File: src/rtl/apb_arb_pkg.sv
// apb_arb_pkg: shared types and constants for apb_arbiter.
//   - arb_state_e : FSM state encoding (IDLE / SETUP / ACCESS)
//   - NREQ_MAX    : largest supported requester count
//   - TIMEOUT_DEF : default access-phase cycle limit
//   - GID_W       : width of a grant / pointer index
//   - rr_next()   : round-robin successor of an index, modulo n
package apb_arb_pkg;

  localparam int NREQ_MAX    = 8;
  localparam int TIMEOUT_DEF = 1024;
  localparam int GID_W       = 3;

  typedef enum logic [1:0] {
    ST_IDLE   = 2'd0,
    ST_SETUP  = 2'd1,
    ST_ACCESS = 2'd2
  } arb_state_e;

  function automatic logic [GID_W-1:0] rr_next(input logic [GID_W-1:0] idx, input int n);
    if (int'(idx) >= n - 1) return '0;
    return idx + 1'b1;
  endfunction

endpackage

File: src/rtl/apb_intf.sv
// apb_intf: single APB3/APB4 link, 32-bit address and data.
//   master modport drives the request (psel..pprot), samples the response
//   (prdata, pready, pslverr); slave modport is the mirror image.
interface apb_intf;
  logic        psel;
  logic        penable;
  logic [31:0] paddr;
  logic        pwrite;
  logic [31:0] pwdata;
  logic [3:0]  pstrb;
  logic [2:0]  pprot;
  logic [31:0] prdata;
  logic        pready;
  logic        pslverr;

  modport master (
    output psel, penable, paddr, pwrite, pwdata, pstrb, pprot,
    input  prdata, pready, pslverr
  );

  modport slave (
    input  psel, penable, paddr, pwrite, pwdata, pstrb, pprot,
    output prdata, pready, pslverr
  );
endinterface

File: src/rtl/apb_arbiter_rr_picker.sv
// rr_picker: combinational round-robin picker.
//   req   in  NREQ    request vector
//   ptr   in  GID_W   highest-priority index (must be < NREQ)
//   valid out 1       at least one request is set
//   idx   out GID_W   first requesting index at or after ptr, wrapping
module rr_picker
  import apb_arb_pkg::*;
#(
  parameter int NREQ = 2
) (
  input  logic [NREQ-1:0]  req,
  input  logic [GID_W-1:0] ptr,
  output logic             valid,
  output logic [GID_W-1:0] idx
);

  // Rotate the doubled request vector so bit 0 is the pointer position;
  // the lowest set bit is then the offset of the winner from ptr.
  logic [2*NREQ-1:0] dbl;
  logic [2*NREQ-1:0] rot;
  int                off;
  int                sum;

  assign dbl = {req, req};
  assign rot = dbl >> ptr;

  always_comb begin
    valid = 1'b0;
    off   = 0;
    for (int k = 0; k < NREQ; k++) begin
      if (!valid && rot[k]) begin
        valid = 1'b1;
        off   = k;
      end
    end
    sum = int'(ptr) + off;
    if (sum >= NREQ) sum = sum - NREQ;
    idx = GID_W'(sum);
  end

endmodule

File: src/rtl/apb_arbiter.sv
// apb_arbiter: shares one APB master port between NREQ requesters.
// Round-robin arbitration on transfer boundaries; the granted requester's
// request is muxed onto m_apb_intf and the response routed back to it only.
//   clk, rst          system clock, async active-high reset
//   s_psel..s_pprot   per-requester APB request inputs
//   s_prdata/pready/pslverr  per-requester response (0 when not granted)
//   m_apb_intf        shared APB master port
//   busy              transfer in progress (state != IDLE)
//   grant_id          current / last granted requester
// Optional feature: define APB_ARB_TIMEOUT_EN to terminate an access phase
// after TIMEOUT cycles with pslverr=1, prdata=0.
module apb_arbiter
  import apb_arb_pkg::*;
#(
  parameter int NREQ    = 2,
  parameter int TIMEOUT = TIMEOUT_DEF
) (
  input  logic                 clk,
  input  logic                 rst,
  input  logic [NREQ-1:0]      s_psel,
  input  logic [NREQ-1:0]      s_penable,
  input  logic [NREQ-1:0][31:0] s_paddr,
  input  logic [NREQ-1:0]      s_pwrite,
  input  logic [NREQ-1:0][31:0] s_pwdata,
  input  logic [NREQ-1:0][3:0] s_pstrb,
  input  logic [NREQ-1:0][2:0] s_pprot,
  output logic [NREQ-1:0][31:0] s_prdata,
  output logic [NREQ-1:0]      s_pready,
  output logic [NREQ-1:0]      s_pslverr,
  apb_intf.master              m_apb_intf,
  output logic                 busy,
  output logic [2:0]           grant_id
);

  if (NREQ < 2 || NREQ > NREQ_MAX) begin : g_bad_nreq
    $error("apb_arbiter: NREQ out of range 2..8");
  end
  if (TIMEOUT < 2 || TIMEOUT > 65535) begin : g_bad_tmo
    $error("apb_arbiter: TIMEOUT out of range 2..65535");
  end

  arb_state_e       state_q, state_d;
  logic [GID_W-1:0] grant_q, grant_d;
  logic [GID_W-1:0] ptr_q, ptr_d;

  logic             pick_valid;
  logic [GID_W-1:0] pick_idx;

  logic             m_psel, m_penable, m_pwrite;
  logic [31:0]      m_paddr, m_pwdata;
  logic [3:0]       m_pstrb;
  logic [2:0]       m_pprot;

  logic             xfer_done;
  logic             rsp_err;
  logic [31:0]      rsp_data;

  // The arbiter generates its own setup/access phases on the shared port,
  // so the requesters' penable carries no extra information.
  logic unused_penable;
  assign unused_penable = ^s_penable;

`ifdef APB_ARB_TIMEOUT_EN
  logic [15:0] tmo_q, tmo_d;
  logic        tmo_hit;
  assign tmo_hit = (tmo_q == 16'(TIMEOUT - 1));
`endif

  rr_picker #(.NREQ(NREQ)) u_pick (
    .req   (s_psel),
    .ptr   (ptr_q),
    .valid (pick_valid),
    .idx   (pick_idx)
  );

  always_ff @(posedge clk or posedge rst) begin
    if (rst) begin
      state_q <= ST_IDLE;
      grant_q <= '0;
      ptr_q   <= '0;
    end else begin
      state_q <= state_d;
      grant_q <= grant_d;
      ptr_q   <= ptr_d;
    end
  end

`ifdef APB_ARB_TIMEOUT_EN
  always_ff @(posedge clk or posedge rst) begin
    if (rst) tmo_q <= '0;
    else     tmo_q <= tmo_d;
  end
`endif

  // Master request mux: follows grant_q in every state; only qualified
  // by m_psel outside IDLE.
  always_comb begin
    m_paddr  = '0;
    m_pwrite = 1'b0;
    m_pwdata = '0;
    m_pstrb  = '0;
    m_pprot  = '0;
    for (int i = 0; i < NREQ; i++) begin
      if (grant_q == GID_W'(i)) begin
        m_paddr  = s_paddr[i];
        m_pwrite = s_pwrite[i];
        m_pwdata = s_pwdata[i];
        m_pstrb  = s_pstrb[i];
        m_pprot  = s_pprot[i];
      end
    end
  end

  // FSM next-state, phase control and response demux.
  always_comb begin
    state_d   = state_q;
    grant_d   = grant_q;
    ptr_d     = ptr_q;
    m_psel    = 1'b0;
    m_penable = 1'b0;
    xfer_done = 1'b0;
    rsp_err   = 1'b0;
    rsp_data  = '0;
    s_pready  = '0;
    s_pslverr = '0;
    s_prdata  = '0;
`ifdef APB_ARB_TIMEOUT_EN
    tmo_d     = tmo_q;
`endif

    case (state_q)
      ST_IDLE: begin
        if (pick_valid) begin
          grant_d = pick_idx;
          state_d = ST_SETUP;
        end
      end
      ST_SETUP: begin
        m_psel  = 1'b1;
        state_d = ST_ACCESS;
`ifdef APB_ARB_TIMEOUT_EN
        tmo_d   = '0;
`endif
      end
      ST_ACCESS: begin
        m_psel    = 1'b1;
        m_penable = 1'b1;
        if (m_apb_intf.pready) begin
          xfer_done = 1'b1;
          rsp_err   = m_apb_intf.pslverr;
          rsp_data  = m_apb_intf.prdata;
        end
`ifdef APB_ARB_TIMEOUT_EN
        // Slave never answered: complete locally with an error.
        else if (tmo_hit) begin
          xfer_done = 1'b1;
          rsp_err   = 1'b1;
          rsp_data  = '0;
        end else begin
          tmo_d = tmo_q + 16'd1;
        end
`endif
        if (xfer_done) begin
          ptr_d   = rr_next(grant_q, NREQ);
          state_d = ST_IDLE;
        end
      end
      default: state_d = ST_IDLE;
    endcase

    if (xfer_done) begin
      for (int i = 0; i < NREQ; i++) begin
        if (grant_q == GID_W'(i)) begin
          s_pready[i]  = 1'b1;
          s_pslverr[i] = rsp_err;
          s_prdata[i]  = rsp_data;
        end
      end
    end
  end

  assign m_apb_intf.psel    = m_psel;
  assign m_apb_intf.penable = m_penable;
  assign m_apb_intf.paddr   = m_paddr;
  assign m_apb_intf.pwrite  = m_pwrite;
  assign m_apb_intf.pwdata  = m_pwdata;
  assign m_apb_intf.pstrb   = m_pstrb;
  assign m_apb_intf.pprot   = m_pprot;

  assign busy     = (state_q != ST_IDLE);
  assign grant_id = grant_q;

endmodule

File: src/flat_wrapper.sv
// flat-port wrapper written by rule: the top's interface ports become plain ports
module apb_arbiter_flat import apb_arb_pkg::*;
#(
  parameter int NREQ    = 2,
  parameter int TIMEOUT = TIMEOUT_DEF
)
  (clk, rst, s_psel, s_penable, s_paddr, s_pwrite, s_pwdata, s_pstrb, s_pprot, s_prdata, s_pready, s_pslverr, busy, grant_id, m_apb_intf_psel, m_apb_intf_penable, m_apb_intf_paddr, m_apb_intf_pwrite, m_apb_intf_pwdata, m_apb_intf_pstrb, m_apb_intf_pprot, m_apb_intf_prdata, m_apb_intf_pready, m_apb_intf_pslverr);
  apb_intf m_apb_intf_i ();
  input  logic clk;
  input  logic rst;
  input  logic [NREQ-1:0] s_psel;
  input  logic [NREQ-1:0] s_penable;
  input  logic [NREQ-1:0][31:0] s_paddr;
  input  logic [NREQ-1:0] s_pwrite;
  input  logic [NREQ-1:0][31:0] s_pwdata;
  input  logic [NREQ-1:0][3:0] s_pstrb;
  input  logic [NREQ-1:0][2:0] s_pprot;
  output logic [NREQ-1:0][31:0] s_prdata;
  output logic [NREQ-1:0] s_pready;
  output logic [NREQ-1:0] s_pslverr;
  output logic busy;
  output logic [2:0] grant_id;
  output wire logic [$bits(m_apb_intf_i.psel)-1:0] m_apb_intf_psel;
  output wire logic [$bits(m_apb_intf_i.penable)-1:0] m_apb_intf_penable;
  output wire logic [$bits(m_apb_intf_i.paddr)-1:0] m_apb_intf_paddr;
  output wire logic [$bits(m_apb_intf_i.pwrite)-1:0] m_apb_intf_pwrite;
  output wire logic [$bits(m_apb_intf_i.pwdata)-1:0] m_apb_intf_pwdata;
  output wire logic [$bits(m_apb_intf_i.pstrb)-1:0] m_apb_intf_pstrb;
  output wire logic [$bits(m_apb_intf_i.pprot)-1:0] m_apb_intf_pprot;
  input wire logic [$bits(m_apb_intf_i.prdata)-1:0] m_apb_intf_prdata;
  input wire logic [$bits(m_apb_intf_i.pready)-1:0] m_apb_intf_pready;
  input wire logic [$bits(m_apb_intf_i.pslverr)-1:0] m_apb_intf_pslverr;
  assign m_apb_intf_psel = m_apb_intf_i.psel;
  assign m_apb_intf_penable = m_apb_intf_i.penable;
  assign m_apb_intf_paddr = m_apb_intf_i.paddr;
  assign m_apb_intf_pwrite = m_apb_intf_i.pwrite;
  assign m_apb_intf_pwdata = m_apb_intf_i.pwdata;
  assign m_apb_intf_pstrb = m_apb_intf_i.pstrb;
  assign m_apb_intf_pprot = m_apb_intf_i.pprot;
  assign m_apb_intf_i.prdata = m_apb_intf_prdata;
  assign m_apb_intf_i.pready = m_apb_intf_pready;
  assign m_apb_intf_i.pslverr = m_apb_intf_pslverr;
  apb_arbiter #(.NREQ(NREQ), .TIMEOUT(TIMEOUT)) u_core (.clk(clk), .rst(rst), .s_psel(s_psel), .s_penable(s_penable), .s_paddr(s_paddr), .s_pwrite(s_pwrite), .s_pwdata(s_pwdata), .s_pstrb(s_pstrb), .s_pprot(s_pprot), .s_prdata(s_prdata), .s_pready(s_pready), .s_pslverr(s_pslverr), .m_apb_intf(m_apb_intf_i), .busy(busy), .grant_id(grant_id));
endmodule
File: config.mk
export PLATFORM = ihp-sg13g2
export DESIGN_NAME = apb_arbiter_flat
export DESIGN_NICKNAME = d
export VERILOG_FILES = /design/src/rtl/apb_arb_pkg.sv /design/src/rtl/apb_intf.sv /design/src/rtl/apb_arbiter_rr_picker.sv /design/src/rtl/apb_arbiter.sv /design/src/flat_wrapper.sv
export SDC_FILE = /design/constraint.sdc
export NUM_CORES = 1
export LEC_CHECK = 0
export BUFFER_PORTS_ARGS = -buffer_cell sg13g2_buf_2
export CAP_MARGIN = 20
export CORE_ASPECT_RATIO = 1.75
export CORE_MARGIN = 20
export CORE_UTILIZATION = 30
export CTS_CLUSTER_DIAMETER = 80
export DETAILED_ROUTE_END_ITERATION = 16
export PLACE_DENSITY_LB_ADDON = 0.25
export REMOVE_ABC_BUFFERS = 1
export SLEW_MARGIN = 10
export SYNTH_ARGS = -nofsm -noshare
export SYNTH_HDL_FRONTEND = slang
export SYNTH_SLANG_ARGS = --single-unit
File: constraint.sdc
create_clock -name clk -period 1.1 [get_ports clk]
set_input_delay 0.22 -clock clk [delete_from_list [all_inputs] [get_ports clk]]
set_output_delay 0.22 -clock clk [all_outputs]
set_load 0.05 [all_outputs]
==> results of run 1 <==
per-stage QoR:
step,hold WS [ns],cells,setup WS (ns)
2_1_floorplan,0.299,343,-2.46
3_3_place_gp,0.312,740,-0.0333
3_5_place_dp,0.316,740,-0.0475
4_1_cts,0.271,763,-0.134
cell families after synthesis:
group	after synthesis	synth area share
muxes	1	0.00546
other	1	0.00218
and+or+nand+nor	254	0.594
buffers and inverters	42	0.115
AOI/OAI and AO/OA	77	0.210
DFF	5	0.0736
repair_timing:
| action | CTS |
|---|---|
| pin swaps | 125 |
| setup buffers | 20 |
| setup endpoints to repair | 142 |
| gates resized for setup | 493 |
==> results.md, run 1 <==
* CTS buffer count at 3
* Mapped cell area at around 0.0033 mm2
* Sequential area share after synthesis at 0.0736
* Placer Congestion at about 0.69
* DIE WIDTH at ~120 um
* Row cnt at 36
* I/O Buffers at 326
* Synth unique cells at 21
* Die height at ~180 um
* Initial Util at 0.309
* Worst ep type: top-level output
* Biggest area consumer among synthesized cells: nand2_1
* First error: [ERROR DPL-0038] Utilization greater than 100%, impossible to legalize
* Most common cell in the synthesized netlist: nand2_1
* Warnings, synthesis at 1
* Placed cell areas at about 0.0068 mm2
* # clock sinks at 5
* Worst_ep grt: s_prdata[47]
* H-Tree Depth at 1
* Synth top cells by count: nand2_1 (179), a21oi_1 (73), nor2_1 (37), nor2_2 (30), buf_1 (18)
* Largest net degree at the start of global routing at 9
* Hold-fix buffers, CTS at 0
* CTS max path bufs at 2
* Mean Syn Cell Area at just under 9 um2
* Io pins at 330
* Cells after Synth at 380
* DP HPWL at ~18,000 um
* Root buffer cell: buf_4
* Largest cells by area after synthesis: nand2_1 (39%), a21oi_1 (20%), nor2_2 (9.8%)
* FF+latch count, synth at 5
* Outcome: aborted with a tool error
* Ys flop type: dfrbpq_1
* Stopped at: global routing (5_1_grt)
* Top cell type's share of synthesized area at 0.391
==> run 2: changes to the inputs <==
--- a/config.mk
+++ b/config.mk
@@ -7,12 +7,10 @@
 export LEC_CHECK = 0
 export BUFFER_PORTS_ARGS = -buffer_cell sg13g2_buf_2
 export CAP_MARGIN = 20
-export CORE_ASPECT_RATIO = 1.75
 export CORE_MARGIN = 20
-export CORE_UTILIZATION = 30
-export CTS_CLUSTER_DIAMETER = 80
+export CORE_UTILIZATION = 20
 export DETAILED_ROUTE_END_ITERATION = 16
-export PLACE_DENSITY_LB_ADDON = 0.25
+export PLACE_DENSITY_LB_ADDON = 0.15
 export REMOVE_ABC_BUFFERS = 1
 export SLEW_MARGIN = 10
 export SYNTH_ARGS = -nofsm -noshare
==> run 2 against run 1 <==
The flow now finishes, with violations (negative setup slack). Synthesized cell count unchanged. Area after synthesis unchanged.
==> results.md, run 2 <==
* Critical path peak fanout at 6
* TritonRoute pass-1 iters at 4
* Area delta synth->final at 250%
* CP Capture Point: s_prdata[17]
* Io pins at 330 (unchanged)
* Mean Syn Cell Area at 8.75 um2 (unchanged)
* N_taps at 0
* Die area at 0.0285 mm2
* Commonest non-fill, non-tap cell in the layout: buf_2
* Max Slew Vio Count at 0
* Setup slack after layout at -0.144 ns
* Crit end category: output pin
* Inst Count DP at 738 (was 740)
* # clock sinks at 5 (unchanged)
* CTS max path bufs at 2 (unchanged)
* Hold Path Class: in2reg
* Core ar. at around 0.016 mm2
* CP dominant cell by count: buf_8
* Nets@finish at 955
* P_leak at 495 nW
* Largest cells by area after synthesis: nand2_1 (39%), a21oi_1 (20%), nor2_2 (9.8%) (unchanged)
* Total GRT Usage at 0.0968
* Count of final hold-check violations at 0
* Clock skew at between 0.0008 and 0.0009 ns
* Synth top cells by count: nand2_1 (179), a21oi_1 (73), nor2_1 (37), nor2_2 (30), buf_1 (18) (unchanged)
* Reg-to-Reg End: u_core.ptr_q[0]$_DFFE_PP0P_
* Drc violations at 0
* Final WL at approximately 27,000 um
* Vias after detailed routing at 4,179
* Warnings, synthesis at 1 (unchanged)
* CP arrival at roughly 1.0 ns
* Placer Congestion at 0.674 (was 0.692)
* FILL cells at just over 600
* Startpoint types: flip-flop
* Worst reg2reg path depth at 6
* Most common cell in the synthesized netlist: nand2_1 (unchanged)
* I/O Buffers at 326 (unchanged)
* Clock Pin Slew Worst Setup and Hold Paths at 0.03 ns
* DIE WIDTH at 169 um (was 120 um)
* Worst VDD drop at 21,000 uV
* Most frequent cells in the layout: buf_2 (190), buf_8 (172), nand2_2 (112)
* Critical path cell sequence: buf_2 -> nor2_2 -> nand2_2 -> buf_8 -> buf_8 -> buf_16 -> nor2_2 -> buf_8
* CTS tree: built
* RSZ-0062 raised after global routing: true
* Antenna violations before repair at 0
* DRC marker count from the first detailed-route iteration at just under 300
* Crit-path slowest cell: dfrbpq_2
* DP HPWL at 18,300 um (was 18,200 um)
* Critical Path Start: u_core.grant_id[0]$_DFFE_PP0P_
* Clock Latency Late Sink at roughly 0.16 ns
* Actual slew at the worst max-slew pin at approximately 0.23 ns
* Fin cells at 770
* GRT Residual Overflow at 0
* Drt wl/cell at between 30 and 40 um
* Sequential area share after synthesis at 0.0736 (unchanged)
* Vias in the first global route at 3,760
* Outcome: complete, but fails checks (was aborted with a tool error)
* Biggest area consumer among synthesized cells: nand2_1 (unchanged)
* Mapped cell area at 0.00333 mm2 (unchanged)
* Die height at 169 um (was 179 um)
* Largest net degree at the start of global routing at 9
* Fraction of layout cells with a size suffix above 1 at 0.861
* Row cnt at 33 (was 36)
* Diode count at 0
* Max Freq at 804 MHz
* PD cells at approximately 1100 mW/mm2
* Hold_ws at 0.263 ns
* R2R Path Start: u_core.state_q[1]$_DFFE_PP0P_
* H-Tree Depth at 1 (unchanged)
* First-pass GRT wire length at 30,400 um
* Post-Place Worst Slack at -0.105 ns (was -0.0475 ns)
* Post-DR vias/cell at around 5.4
* MaxCap Viol Count at 0
* Cells after Synth at 380 (unchanged)
* Crit Path Class: reg2out
* Post-route ant nets at 0
* Relative slew slack at 0.910
* Hold-fix buffers, CTS at 0 (unchanged)
* Worst path max stage delay at 0.20 ns
* Top cell type's share of synthesized area at 0.391 (unchanged)
* Ys flop type: dfrbpq_1 (unchanged)
* CTS buffer count at 3 (unchanged)
* Fin crit share at 1.13
* FF+latch count, synth at 5 (unchanged)
* Synth unique cells at 21 (unchanged)
* Root buffer cell: buf_4 (unchanged)
* Max-fanout violation count at 0
* R2r setup slk at around 0.17 ns
* Critical Path RT at 0.88 ns
* Setup-failing EPs final at around 140
* Initial Util at 0.207 (was 0.309)
* Failing checks: negative setup slack
* Tmin final at 1.24 ns
-- run 2: cell counts after synthesis --
Identical to the previous run, type by type.
-- run 2: cell type report --
| cell class | instances | area [um2] | area share |
|---|---|---|---|
| clock buffer | 3 | 43.5 | 0.00375 |
| clock inverter | 1 | 5.44 | 0.000468 |
| inverter | 5 | 61.7 | 0.00531 |
| multi-input combinational | 332 | 3630 | 0.312 |
| sequential | 5 | 250 | 0.0215 |
| tie | 1 | 7.26 | 0.000624 |
| timing repair buffer | 423 | 7620 | 0.656 |
-- run 2: worst min path at each step --
stage                     slack, ns                     startpoint                              to  cells after the start
final                          0.26                      s_psel[1]  u_core.grant_id[0]$_DFFE_PP0P_                      3
after global placement         0.32    u_core.ptr_q[0]$_DFFE_PP0P_     u_core.ptr_q[0]$_DFFE_PP0P_                      1
after CTS                      0.25                      s_psel[1]  u_core.grant_id[0]$_DFFE_PP0P_                      3
after detailed placement       0.32    u_core.ptr_q[0]$_DFFE_PP0P_     u_core.ptr_q[0]$_DFFE_PP0P_                      1
after floorplan                0.30  u_core.state_q[0]$_DFFE_PP0P_   u_core.state_q[1]$_DFFE_PP0P_                      2
after global routing           0.27                      s_psel[1]  u_core.grant_id[0]$_DFFE_PP0P_                      3
-- run 2: critical path: cells and delay by family (launching register included) --
kind	cells	cell delay (ns)
flops	1	0.20
simple gates	3	0.20
buf+inv	5	0.44
-- run 2: logic make-up (layout without fill, tap and decap cells) --
logic type / Yosys count / in the layout / synth area share
AOI/OAI and AO/OA: 77 / 77 / 0.210
buffers and inverters: 42 / 432 / 0.115
DFF: 5 / 5 / 0.0736
muxes: 1 / 1 / 0.00546
other: 1 / 1 / 0.00218
and+or+nand+nor: 254 / 254 / 0.594
-- run 2: where the power goes --
| group | internal [mW] | switching (mW) |
|---|---|---|
| registers | 0.351 | 0.0407 |
| logic | 6.40 | 5.56 |
| clock network | 0.102 | 0.0511 |
-- run 2: layer usage --
layer / GRT usage / wire length (um) / vias to the layer above
Metal1: - / - / 1975
Metal3: 0.169 / 12900 / 141
Metal2: 0.223 / 13700 / 2063
Metal5: 0 / 0 / -
Metal4: 0.00112 / 854 / 0
-- run 2: timing repair --
| item | CTS | global route |
|---|---|---|
| pin swaps | 5 | 220 |
| setup endpoints to repair | 142 | 143 |
| endpoints found under the hold margin | 0 | 0 |
| setup buffers | 5 | 26 |
| resized for setup | 254 | 390 |
-- run 2: stage by stage --
step | utilization | setup TNS, ns | area (um2) | power (mW)
after floorplan | - | -196.45 | 2970 | 4.12
after global placement | 0.424 | -2.16 | 6800 | 6.53
after detailed placement | 0.424 | -2.98 | 6800 | 6.55
after CTS | 0.529 | -14.12 | 8490 | 8.40
after global routing | 0.724 | -19.80 | 11600 | 12.9
final | 0.724 | -10.66 | 11600 | 12.5
No activity file was read; power rests on OpenSTA's default activity.
==> run 3: changes to the inputs <==
--- a/config.mk
+++ b/config.mk
@@ -10,6 +10,7 @@
 export CORE_MARGIN = 20
 export CORE_UTILIZATION = 20
 export DETAILED_ROUTE_END_ITERATION = 16
+export GPL_TIMING_DRIVEN = 0
 export PLACE_DENSITY_LB_ADDON = 0.15
 export REMOVE_ABC_BUFFERS = 1
 export SLEW_MARGIN = 10
==> run 3 against run 2 <==
Setup slack lost 0.096 ns. Register-to-register slack gained 0.15 ns. Hold slack lost 0.0075 ns. Clock skew is essentially flat. The flow still finishes with violations (negative setup slack). Global-route usage grew 2.0 points. Non-clock buffer count shrank 3. Critical path type unchanged.
==> results.md, run 3 (synthesized netlist as in run 2, its figures left out) <==
* Initial Util at 0.207 (unchanged)
* Pwr Total at 11.9 mW (was 12.5 mW)
* GRT Residual Overflow at 0 (unchanged)
* Max-fanout violation count at 0 (unchanged)
* Fin crit share at 1.22 (was 1.13)
* Post-layout util at 0.695 (was 0.724)
* Worst reg2reg path depth at 6 (unchanged)
* Die area at 0.0285 mm2 (unchanged)
* R2r setup slk at 0.32 ns (was 0.17 ns)
* Diode count at 0 (unchanged)
* PD cells at 1060 mW/mm2 (was 1080 mW/mm2)
* Crit end category: output pin (unchanged)
* Worst VDD drop at 30,900 uV (was 21,000 uV)
* Critical path peak fanout at 8 (was 6)
* Hold Crit Start: s_psel[1] (unchanged)
* Commonest non-fill, non-tap cell in the layout: buf_2 (unchanged)
* TritonRoute pass-1 iters at 5 (was 4)
* H-Tree Depth at 1 (unchanged)
* Hold Path Class: in2reg (unchanged)
* DP HPWL at 18,500 um (was 18,300 um)
* Setup slack after layout at -0.240 ns (was -0.144 ns)
* Hold Crit Endpoint: u_core.grant_id[0]$_DFFE_PP0P_ (unchanged)
* Drc violations at 0 (unchanged)
* Antenna violations before repair at 0 (unchanged)
* CP dominant cell by count: buf_8 (unchanged)
* Most frequent cells in the layout: buf_2 (198), buf_8 (170), nand2_2 (93) (was buf_2 (190), buf_8 (172), nand2_2 (112))
* FILL cells at 665 (was 611)
* DRC marker count from the first detailed-route iteration at 249 (was 290)
* Critical Path RT at 0.88 ns (about the same)
* Actual slew at the worst max-slew pin at 0.206 ns (was 0.225 ns)
* Root buffer cell: buf_4 (unchanged)
* Count of final hold-check violations at 0 (unchanged)
* Final WL at 28,200 um (was 27,400 um)
* Nets@finish at 952 (was 955)
* CTS max path bufs at 2 (unchanged)
* N_taps at 0 (unchanged)
* Vias in the first global route at 3,996 (was 3,760)
* Row cnt at 33 (unchanged)
* Setup-failing EPs final at 136 (was 137)
* Hold path depth at 3 (unchanged)
* Placer Congestion at 0.660 (was 0.674)
* Vias after detailed routing at 4,184 (was 4,179)
* Max Slew Vio Count at 0 (unchanged)
* Drt wl/cell at 36.8 um (was 35.6 um)
* Clock Latency Late Sink at 0.16 ns (about the same)
* Die height at 169 um (unchanged)
* DIE WIDTH at 169 um (unchanged)
* Tmin final at 1.34 ns (was 1.24 ns)
* Hold-fix buffers, CTS at 0 (unchanged)
* I/O Buffers at 326 (unchanged)
* Max Freq at 746 MHz (was 804 MHz)
* Post-route ant nets at 0 (unchanged)
* # clock sinks at 5 (unchanged)
* Post-DR vias/cell at 5.46 (was 5.43)
* Core ar. at 0.0160 mm2 (unchanged)
* Reg-to-Reg End: u_core.grant_id[0]$_DFFE_PP0P_ (was u_core.ptr_q[0]$_DFFE_PP0P_)
* CTS tree: built (unchanged)
* Largest net degree at the start of global routing at 9 (unchanged)
* Io pins at 330 (unchanged)
* Total GRT Usage at 0.117 (was 0.0968)
* Clock skew at 0.000652 ns (was 0.000848 ns)
* Area delta synth->final at 235% (was 250%)
* Fraction of layout cells with a size suffix above 1 at 0.834 (was 0.861)
* Worst path max stage delay at 0.19 ns (was 0.20 ns)
* CP arrival at 1.12 ns (was 1.02 ns)
* R2R Path Start: u_core.grant_id[0]$_DFFE_PP0P_ (was u_core.state_q[1]$_DFFE_PP0P_)
* Critical path cell sequence: nor2b_2 -> buf_1 -> nand2_2 -> buf_4 -> buf_8 -> buf_16 -> nor2_2 -> buf_8 (was buf_2 -> nor2_2 -> nand2_2 -> buf_8 -> buf_8 -> buf_16 -> nor2_2 -> buf_8)
* MaxCap Viol Count at 0 (unchanged)
* Crit Path Class: reg2out (unchanged)
* Failing checks: negative setup slack (unchanged)
* CTS buffer count at 3 (unchanged)
* Crit-path slowest cell: dfrbpq_2 (unchanged)
* Startpoint types: flip-flop (unchanged)
* Outcome: complete, but fails checks (unchanged)
* P_leak at 505 nW (was 495 nW)
* RSZ-0062 raised after global routing: true (unchanged)
* First-pass GRT wire length at 35,700 um (was 30,400 um)
* Relative slew slack at 0.918 (was 0.910)
* Clock Pin Slew Worst Setup and Hold Paths at 0.03 ns (about the same)
==> run 3: changes by cell type in the layout (fill, tap and decap cells not counted) <==
| cell | delta |
|---|---|
| buf_4 | +5 |
| nor3_2 | -1 |
| nand2_1 | +19 |
| inv_1 | +1 |
| inv_4 | -1 |
| nor3_1 | +1 |
| nor2_1 | +3 |
| buf_1 | -4 |
| buf_8 | -2 |
| nor2_2 | -3 |
| nand2_2 | -19 |
| buf_16 | -10 |
| buf_2 | +8 |
==> run 3: stage by stage <==
stage / worst slack, ns / hold slack [ns] / instances / cell area [um2] / TNS (ns)
2_1_floorplan: -2.46 / 0.299 / 343 / 2970 / -196.45
3_5_place_dp: -0.673 / 0.320 / 724 / 6330 / -53.36
4_1_cts: -0.165 / 0.239 / 745 / 10200 / -12.85
3_3_place_gp: -2.83 / 0.322 / 669 / 5930 / -270.09
5_1_grt: -0.304 / 0.265 / 767 / 11100 / -27.20
6_report: -0.240 / 0.255 / 767 / 11100 / -19.27
==> run 3: routing by layer <==
metal	global-route usage	wire, um	vias up
Metal1	-	-	1966
Metal2	0.286	13600	2005
Metal3	0.188	12900	209
Metal4	0.00546	1650	4
Metal5	0	43	-
==> run 3: area by class of cell <==
class                           instances  area, um2  area share
Timing Repair Buffer                  420       7240       0.649
Tie cell                                1       7.26    0.000651
Multi-Input combinational cell        332       3550       0.318
Clock buffer                            3       43.5     0.00391
Clock inverter                          1       5.44    0.000488
Inverter                                5       56.2     0.00505
Sequential cell                         5        250      0.0225
==> run 3: worst max-delay path, delay by kind of cell, from the launching register on <==
family	cells	cell delay, ns
flip-flops	1	0.19
AND/OR/NAND/NOR	3	0.29
buffers and inverters	5	0.48
==> run 3: worst max path at each step <==
stage	startpoint	slack (ns)	end
floorplan	u_core.grant_id[0]$_DFFE_PP0P_	-2.46	s_prdata[32]
global placement	u_core.grant_id[0]$_DFFE_PP0P_	-2.83	s_prdata[43]
detailed placement	u_core.grant_id[1]$_DFFE_PP0P_	-0.67	s_prdata[43]
CTS	u_core.state_q[1]$_DFFE_PP0P_	-0.17	s_prdata[10]
global route	u_core.state_q[1]$_DFFE_PP0P_	-0.30	s_prdata[29]
finish	u_core.state_q[1]$_DFFE_PP0P_	-0.24	s_prdata[29]
==> run 3: timing repair <==
item,CTS,global route
setup buffers,21,25
endpoints found under the setup margin,142,142
gates resized for setup,590,87
cloned,0,0
pin swaps,132,56
==> run 3: power by group <==
group / internal [mW] / total (mW) / switching (mW)
Combinational: 5.85 / 11.3 / 5.46
Sequential: 0.351 / 0.392 / 0.0407
Clock: 0.102 / 0.153 / 0.0511
Total: 6.30 / 11.9 / 5.55
